$ cat src/rtl/disc_op_sequencer.sv
// -----------------------------------------------------------------------------
// disc_op_sequencer
//
// Sequences writes into the 13 discrete-output set/reset latches. Requesters
// post (register index, set/clear) commands into a small FIFO. For each
// command the block raises a one-hot select and waits SETUP_CYC clocks. It
// then drives a DOS (set) or DOR (reset) strobe for STROBE_CYC clocks and
// holds the select for HOLD_CYC clocks. A shadow copy of all 13 latch states
// is kept for readback.
//
// Handshake: a command transfers on a rising edge where CMD_VALID and
// CMD_READY are both high. CMD_READY depends only on registered state.
// Offering an index outside 1..13 consumes the offer without queuing it and
// pulses ERR on the following cycle.
//
// Ports
//   SIM_CLK    in   sole clock, rising edge
//   SIM_RST    in   asynchronous active-low reset
//   TICK       in   one-clock word-time pulse; a command only starts on TICK
//   CMD_VALID  in   command offered
//   CMD_ADDR   in   [3:0] register index, 1..13 valid
//   CMD_SET    in   1 = set (DOS), 0 = reset (DOR)
//   CMD_READY  out  FIFO not full
//   SEL        out  [12:0] one-hot select, bit n-1 = DORn
//   DOS        out  set strobe
//   DOR        out  reset strobe
//   SHADOW     out  [12:0] current state of DOR1..DOR13
//   BUSY       out  FSM not idle or FIFO non-empty
//   ERR        out  one-clock pulse for an invalid index
//   DBG_STATE  out  [1:0] FSM state (0 IDLE, 1 SETUP, 2 STROBE, 3 HOLD)
// -----------------------------------------------------------------------------
module disc_op_sequencer #(
   parameter int FIFO_DEPTH = 4,
   parameter int SETUP_CYC  = 2,
   parameter int STROBE_CYC = 3,
   parameter int HOLD_CYC   = 1
) (
   input  logic        SIM_CLK,
   input  logic        SIM_RST,
   input  logic        TICK,
   input  logic        CMD_VALID,
   input  logic [3:0]  CMD_ADDR,
   input  logic        CMD_SET,
   output logic        CMD_READY,
   output logic [12:0] SEL,
   output logic        DOS,
   output logic        DOR,
   output logic [12:0] SHADOW,
   output logic        BUSY,
   output logic        ERR,
   output logic [1:0]  DBG_STATE
);

   localparam int PTR_W = $clog2(FIFO_DEPTH);
   localparam int CNT_W = PTR_W + 1;
   localparam int TMR_W = 8;

   localparam logic [CNT_W-1:0] DEPTH_C   = CNT_W'(FIFO_DEPTH);
   localparam logic [TMR_W-1:0] SETUP_LD  = TMR_W'(SETUP_CYC - 1);
   localparam logic [TMR_W-1:0] STROBE_LD = TMR_W'(STROBE_CYC - 1);
   // Only loaded when HOLD_CYC > 0; guarded so it never wraps negative.
   localparam logic [TMR_W-1:0] HOLD_LD   = TMR_W'((HOLD_CYC > 0) ? HOLD_CYC - 1 : 0);

   typedef enum logic [1:0] {
      S_IDLE   = 2'd0,
      S_SETUP  = 2'd1,
      S_STROBE = 2'd2,
      S_HOLD   = 2'd3
   } state_t;

   // ---------------------------------------------------------------- FIFO
   logic [4:0]       mem_q [FIFO_DEPTH];   // {set, addr}
   logic [PTR_W-1:0] wr_ptr_q, wr_ptr_d;
   logic [PTR_W-1:0] rd_ptr_q, rd_ptr_d;
   logic [CNT_W-1:0] count_q, count_d;
   logic             ready_q, ready_d;

   logic       addr_ok;
   logic       accept;
   logic       push;
   logic       pop;
   logic [4:0] head;
   logic [12:0] head_sel;

   // ---------------------------------------------------------------- FSM
   state_t           state_q, state_d;
   logic [TMR_W-1:0] tmr_q, tmr_d;

   // ------------------------------------------------------------ outputs
   logic [12:0] sel_q, sel_d;
   logic        dos_q, dos_d;
   logic        dor_q, dor_d;
   logic [12:0] shadow_q, shadow_d;
   logic        busy_q, busy_d;
   logic        err_q, err_d;
   logic        cur_set_q, cur_set_d;

   assign addr_ok  = (CMD_ADDR != 4'd0) && (CMD_ADDR <= 4'd13);
   assign accept   = CMD_VALID & ready_q;
   assign push     = accept & addr_ok;
   assign pop      = (state_q == S_IDLE) & TICK & (count_q != '0);
   assign head     = mem_q[rd_ptr_q];
   assign head_sel = 13'd1 << (head[3:0] - 4'd1);

   always_comb begin
      wr_ptr_d = wr_ptr_q;
      rd_ptr_d = rd_ptr_q;
      count_d  = count_q;
      if (push) wr_ptr_d = wr_ptr_q + PTR_W'(1);
      if (pop)  rd_ptr_d = rd_ptr_q + PTR_W'(1);
      case ({push, pop})
         2'b10:   count_d = count_q + CNT_W'(1);
         2'b01:   count_d = count_q - CNT_W'(1);
         default: count_d = count_q;
      endcase
      ready_d = (count_d < DEPTH_C);
   end

   // Storage has no reset; validity is tracked by the pointers and count.
   always_ff @(posedge SIM_CLK) begin
      if (push) mem_q[wr_ptr_q] <= {CMD_SET, CMD_ADDR};
   end

   // ------------------------------------------------ FSM: state register
   always_ff @(posedge SIM_CLK or negedge SIM_RST) begin
      if (!SIM_RST) begin
         state_q <= S_IDLE;
         tmr_q   <= '0;
      end else begin
         state_q <= state_d;
         tmr_q   <= tmr_d;
      end
   end

   // ------------------------------------------------ FSM: next state
   // One down-counter times all three phases; each phase lasts load+1 clocks.
   always_comb begin
      state_d = state_q;
      tmr_d   = tmr_q;
      case (state_q)
         S_IDLE: begin
            if (pop) begin
               state_d = S_SETUP;
               tmr_d   = SETUP_LD;
            end
         end
         S_SETUP: begin
            if (tmr_q == '0) begin
               state_d = S_STROBE;
               tmr_d   = STROBE_LD;
            end else begin
               tmr_d = tmr_q - TMR_W'(1);
            end
         end
         S_STROBE: begin
            if (tmr_q == '0) begin
               if (HOLD_CYC > 0) begin
                  state_d = S_HOLD;
                  tmr_d   = HOLD_LD;
               end else begin
                  state_d = S_IDLE;
               end
            end else begin
               tmr_d = tmr_q - TMR_W'(1);
            end
         end
         S_HOLD: begin
            if (tmr_q == '0) state_d = S_IDLE;
            else             tmr_d   = tmr_q - TMR_W'(1);
         end
         default: state_d = S_IDLE;
      endcase
   end

   // ------------------------------------------------ FSM: outputs
   always_comb begin
      sel_d     = sel_q;
      dos_d     = dos_q;
      dor_d     = dor_q;
      shadow_d  = shadow_q;
      cur_set_d = cur_set_q;
      case (state_q)
         S_IDLE: begin
            if (pop) begin
               sel_d     = head_sel;
               cur_set_d = head[4];
            end
         end
         S_SETUP: begin
            if (tmr_q == '0) begin
               dos_d = cur_set_q;
               dor_d = ~cur_set_q;
            end
         end
         S_STROBE: begin
            if (tmr_q == '0) begin
               dos_d = 1'b0;
               dor_d = 1'b0;
               // SEL is one-hot for the active command, so it doubles as
               // the bit mask for the shadow update.
               shadow_d = cur_set_q ? (shadow_q | sel_q) : (shadow_q & ~sel_q);
               if (HOLD_CYC == 0) sel_d = '0;
            end
         end
         S_HOLD: begin
            if (tmr_q == '0) sel_d = '0;
         end
         default: begin
            sel_d = '0;
            dos_d = 1'b0;
            dor_d = 1'b0;
         end
      endcase
      busy_d = (state_d != S_IDLE) || (count_d != '0);
      err_d  = accept & ~addr_ok;
   end

   always_ff @(posedge SIM_CLK or negedge SIM_RST) begin
      if (!SIM_RST) begin
         wr_ptr_q  <= '0;
         rd_ptr_q  <= '0;
         count_q   <= '0;
         ready_q   <= 1'b1;
         sel_q     <= '0;
         dos_q     <= 1'b0;
         dor_q     <= 1'b0;
         shadow_q  <= '0;
         busy_q    <= 1'b0;
         err_q     <= 1'b0;
         cur_set_q <= 1'b0;
      end else begin
         wr_ptr_q  <= wr_ptr_d;
         rd_ptr_q  <= rd_ptr_d;
         count_q   <= count_d;
         ready_q   <= ready_d;
         sel_q     <= sel_d;
         dos_q     <= dos_d;
         dor_q     <= dor_d;
         shadow_q  <= shadow_d;
         busy_q    <= busy_d;
         err_q     <= err_d;
         cur_set_q <= cur_set_d;
      end
   end

   assign CMD_READY = ready_q;
   assign SEL       = sel_q;
   assign DOS       = dos_q;
   assign DOR       = dor_q;
   assign SHADOW    = shadow_q;
   assign BUSY      = busy_q;
   assign ERR       = err_q;
   assign DBG_STATE = state_q;

endmodule
$ cat config.mk
export PLATFORM = asap7
export DESIGN_NAME = disc_op_sequencer
export DESIGN_NICKNAME = d
export VERILOG_FILES = /design/src/rtl/disc_op_sequencer.sv
export SDC_FILE = /design/constraint.sdc
export NUM_CORES = 1
export LEC_CHECK = 0
export BUFFER_PORTS_ARGS = -buffer_cell BUFx2_ASAP7_75t_R
export CORE_MARGIN = 1
export CORE_UTILIZATION = 46
export CORNER = TC
export DETAILED_ROUTE_END_ITERATION = 12
export PLACE_DENSITY = 0.65
export SYNTH_ARGS = -nofsm -noshare
export SYNTH_HDL_FRONTEND = slang
export SYNTH_SLANG_ARGS = --single-unit
export TNS_END_PERCENT = 10
$ cat constraint.sdc
# times in ps, capacitances in fF
create_clock -name SIM_CLK -period 430 [get_ports SIM_CLK]
set_input_delay 43 -clock SIM_CLK [delete_from_list [all_inputs] [get_ports SIM_CLK]]
set_output_delay 43 -clock SIM_CLK [all_outputs]
set_load 2 [all_outputs]
## Word-level counts from Yosys, hierarchy flattened

Memories as Yosys holds them, arrays and structs flattened.
Index checks and enable logic that the tools add are counted.

- Reductions and logical operators: 15
- Add/subtract/negate cells: 6
- Div/mod/pow operators: 0
- $mul: 0
- Bitwise logic cells: 10
- Equality and inequality tests: 10
- Magnitude comparators: 2
- Muxes and demuxes: 22
- Shifts and indexed selects: 1

Operator list:

| kind | count |
|---|---|
| two-way mux 13 bit | 3 |
| two-way mux 8 bit | 4 |
| case mux 8 bit (4 select lines) | 1 |
| case mux 13 bit (2 select lines) | 1 |
| AND 13 bit | 1 |
| inverter 13 bit | 1 |
| OR 13 bit | 1 |
| << shifter 1 x 4 -> 13 bit (first input constant) | 1 |
| inequality test 2 bit (second input constant) | 5 |
| logical NOT 8 bit | 1 |
| two-way mux 2 bit | 4 |
| case mux 2 bit (4 select lines) | 1 |
| subtractor 8 x 1 -> 8 bit (second input constant) | 1 |
| == test 2 bit (second input constant) | 3 |
| case mux 3 bit (2 select lines) | 1 |
| AND reduction 2 bit | 3 |
| AND reduction 3 bit | 2 |
| nonzero test 2 bit | 3 |
| nonzero test 3 bit | 2 |
| AND 1 bit | 5 |
| two-way mux 1 bit | 5 |
| adder 2 x 1 -> 2 bit (second input constant) | 2 |
| == test 2 x 1 -> 1 bit (second input constant) | 2 |
| <= comparator 4 bit (second input constant) | 1 |
| other kinds (10) | 12 |

- Bits in read-only memories: 0
- Memory bits (writable): 20
- Memories kept: 1
- Bits in registers: 49
- Output and inout port bits: 33
- Bits of input ports: 9
- Latch bits: 0

Memories:

| memory | words | width | rd ports | clocked after memory_dff | write ports | line | source |
|---|---|---|---|---|---|---|---|
| mem_q | 4 | 5 | 1 | 0 | 1 | 72 | `logic [4:0] mem_q [FIFO_DEPTH];` |

## Longest topological paths before layout

- Word-level depth: 7
- Depth in mapped cells: 9

## Least setup slack after synthesis

OpenSTA, ideal clock, no wires.

- Path kind: reg-to-reg
- From: register count_q[0]
- To: register busy_q (netlist: BUSY)
- Data required time: 411.1 ps
- Clock period less this slack: 323.8 ps
- Cell stages (with the launch flop): 9
- Data arrival time: 304.9 ps
- Slack: 106.2 ps
- Path through: DFFASRHQNx1 -> NAND3x1 -> NAND2x1 -> OR2x2 -> FAx1 -> NOR2x1 -> NAND2x1 -> OA21x2 -> OR3x1

- Word-level cells in the longest chain between the ends: 6
- Elaborated cells between the ends (all ways): 12

Ends and longest elaborated chain:

| item | line | source |
|---|---|---|
| from (decl) | 75 | `logic [CNT_W-1:0] count_q, count_d;` |
| from (signal assigned) | 234 | `count_q <= count_d;` |
| nonzero test 3 bit | 101 | `assign pop = (state_q == S_IDLE) & TICK & (count_q != '0);` |
| AND 1 bit | 101 |  |
| == test 2 x 1 -> 1 bit (tied with other cells) | 111 | `case ({push, pop})` |
| case mux 3 bit (2 select lines) / case mux 2 bit (4 select lines) (equally long branches) | 111, 140 |  |
| nonzero test 3 bit / nonzero test 2 bit (equally long branches) | 214 | `busy_d = (state_d != S_IDLE) \|\| (count_d != '0);` |
| logical OR 1 bit * | 214 |  |
| named net busy_d | 94 | `logic busy_q, busy_d;` |
| to (signal assigned) | 240 | `busy_q <= busy_d;` |
| to (decl) | 94 |  |

Mark *: on every way through the listed nets, which the timed path passes. The rest lies on a longest branch.
A chain may end at the register's enable or synchronous reset.

## Final worst setup path

Ends and elaborated chain as after synthesis.

==> results.json <==
{
  "status": "completed",
  "clkTransAtPathRegs_ps": 33,
  "start_util_pct": 47.6,
  "die_w_um": 12.5,
  "drt.antenna.violating_nets": 0,
  "yosys_warnings": 1,
  "ys.flop_type": "DFFASRHQNx1",
  "powerDensity_mw_per_mm2": 4270,
  "fillers": 595,
  "tightest_slew_ps": 220,
  "ys_seq_area_share_pct": 47.7,
  "drive_gt1_share_pct": 22.9,
  "io_buffers": 41,
  "cap_violations": 0,
  "period_share_pct": 80.9,
  "vias": 3375,
  "avgSynthCellArea_um2": 0.139,
  "finalSetupViolCount": 0,
  "dp_hpwl_um": 614,
  "path_class": "flip-flop to flip-flop",
  "fin_tns_setup_ps": 0,
  "syn_area_um2": 51.2,
  "yosysTopAreaCell": "DFFASRHQNx1",
  "drtIter0Drc": 95,
  "synth_cell_types": 33,
  "areaGrowthSynthToFinish_pct": 15.2,
  "ioPinCount": 42,
  "grt_pass1_wl_um": 1450,
  "clock_skew_ps": 5.57,
  "route.detailed.drc": 0,
  "cp-end-kind": "flip-flop",
  "grt_overflow_total": 0,
  "ir_worst_vdd_v": 0.00180,
  "rsz0062_at_grt": "false",
  "multi_input_area_um2": 23.1,
  "syn_inst": 369,
  "clock_latency_ps": 64,
  "grt_max_degree": 50,
  "power.total_mw": 0.252,
  "max_clock_freq_mhz": 2870,
  "required_ps": 480,
  "htree_levels": 3,
  "cp.arrival_ps": 398,
  "yosys-top-cells-count": "NOR2x1 (61), INVx1 (53), DFFASRHQNx1 (49)",
  "layout_setup_ws_ps": 82.1,
  "p_leak_nw": 48.9,
  "die_area_um2": 157,
  "synth_area_leaders": "DFFASRHQNx1 (36%), DFFHQNx1 (11%), NOR2x1 (10%)",
  "coreArea_um2": 107,
  "route.detailed.wl_per_inst_um": 1.55,
  "worstSetupStartpointType": "flip-flop",
  "slew_violations": 0,
  "cts_buffers": 9,
  "nets": 472,
  "ff_latch_area_um2": 24.4,
  "placed_area_um2": 57.4,
  "drt_wl_total_um": 841,
  "fin_cells": 543,
  "diodes": 0,
  "slew_headroom_pct": 31.1,
  "grt_pass1_vias": 3169,
  "worstHoldPathType": "input port to flip-flop",
  "place_ws_ps": 84.8,
  "num_rows": 38,
  "cts_sinks": 69,
  "hold_viol_final": 0,
  "cts_tree": "done",
  "clockBufferDepth": 2,
  "grt.total_usage_pct": 6.87,
  "die_y_um": 12.5,
  "ys_ff_latch": 69,
  "period_needed_ps": 348,
  "routabilityCongestion": 0.551,
  "async_flop_share_pct": 71.0,
  "synth_top_area_share_pct": 36.3,
  "vias_per_cell": 6.22,
  "post_cts_resized": 0,
  "dr.pass1.iters": 4,
  "cp_max_fo": 8,
  "final_area_um2": 59.0,
  "clock-root-buffer": "BUFx2",
  "worst_hold_slack_ps": 6.97,
  "synth_most_common_cell": "NOR2x1",
  "final_core_util_pct": 54.9,
  "dp_cells": 523
}
## power by group
part	internal [mW]	leakage (nW)	switching, mW
clock network	0.0378	1.23	0.0640
logic	0.00162	35.4	0.00729
registers	0.141	12.3	0
total	0.180	48.9	0.0713
## sequential cells by signal, summed over array words and instances (netlist names), 2 cells and up
name	count
mem_q	20
SEL	13
SHADOW	13
tmr_q	8
count_q	3
DBG_STATE	2
rd_ptr_q	2
wr_ptr_q	2
## cells in the final DEF, fill, tap and decap left out, types with 3 or more instances in the layout
cell          n
AND3x1       13
OAI22x1       4
OAI21x1       7
OA21x2        9
OR3x1         9
XNOR2x2       6
AND4x1        8
AO22x1        4
AO32x1        5
NAND2x1      20
BUFx3         3
AO21x1       32
AOI21x1      18
NOR2x1       61
INVx1        53
AND2x2       11
BUFx2        57
OR2x2         4
DFFASRHQNx1  49
TIEHIx1      49
OA211x2      10
DFFHQNx1     20
## routing by layer
| metal | vias up | global-route usage, % | wire, µm |
|---|---|---|---|
| M7 | - | 0 | 0 |
| M6 | 0 | 0 | 0 |
| M3 | 124 | 12.9 | 395 |
| M4 | 27 | 1.81 | 53 |
| M5 | 0 | 2.71 | 24 |
| M1 | 1345 | - | - |
| M2 | 1879 | 16.4 | 367 |
## cell families (layout without fill, tap and decap cells)
group,after synthesis,count (layout),share of synthesized area [%]
AO/OA/AOI/OAI,90,90,18.8
buffers and inverters,68,118,7.21
AND/OR/NAND/NOR,132,132,23.3
other,1,49,0.0854
XOR/XNOR,8,8,2.53
adder cells (fa/ha/maj),1,1,0.399
flip-flops,69,69,47.7
## worst paths after layout
check,start,end,slack (ps),depth (start not counted)
worst max-delay path,count_q[0]$_DFF_PN0_,BUSY$_DFF_PN0_,82,8
worst min-delay path,CMD_VALID,ERR$_DFF_PN0_,7,3
worst max register to register,count_q[0]$_DFF_PN0_,BUSY$_DFF_PN0_,82,8
worst min register to register,DOR$_DFFE_PN0P_,DOR$_DFFE_PN0P_,57,1
max in group asynchronous,SIM_RST,CMD_READY$_DFF_PN1_,327,1
min in group asynchronous,SIM_RST,tmr_q[4]$_DFFE_PN0P_,18,1
## cell type report
cell class	instances	share of cell area (%)
timing repair buffer	48	6.01
tie	49	3.63
multi-input combinational	231	39.1
inverter	54	4.03
tap	76	3.76
clock inverter	2	0.247
clock buffer	14	1.85
sequential	69	41.4
## worst max-delay path, cell delays in order, from the launching register on
cell and delay, ps:
DFFASRHQNx1 92, NAND3x1 41, NAND2x1 34, OR2x2 34, FAx1 56, NOR2x1 25, NAND2x1 14, OA21x2 22
OR3x1 15
## timing repair
action / CTS / global route
hold buffers: 2 / 2
setup endpoints to repair: 0 / 0
setup buffers: 0 / 0
hold endpoints to repair: 5 / 5
Power figures use the tool's default switching activity.
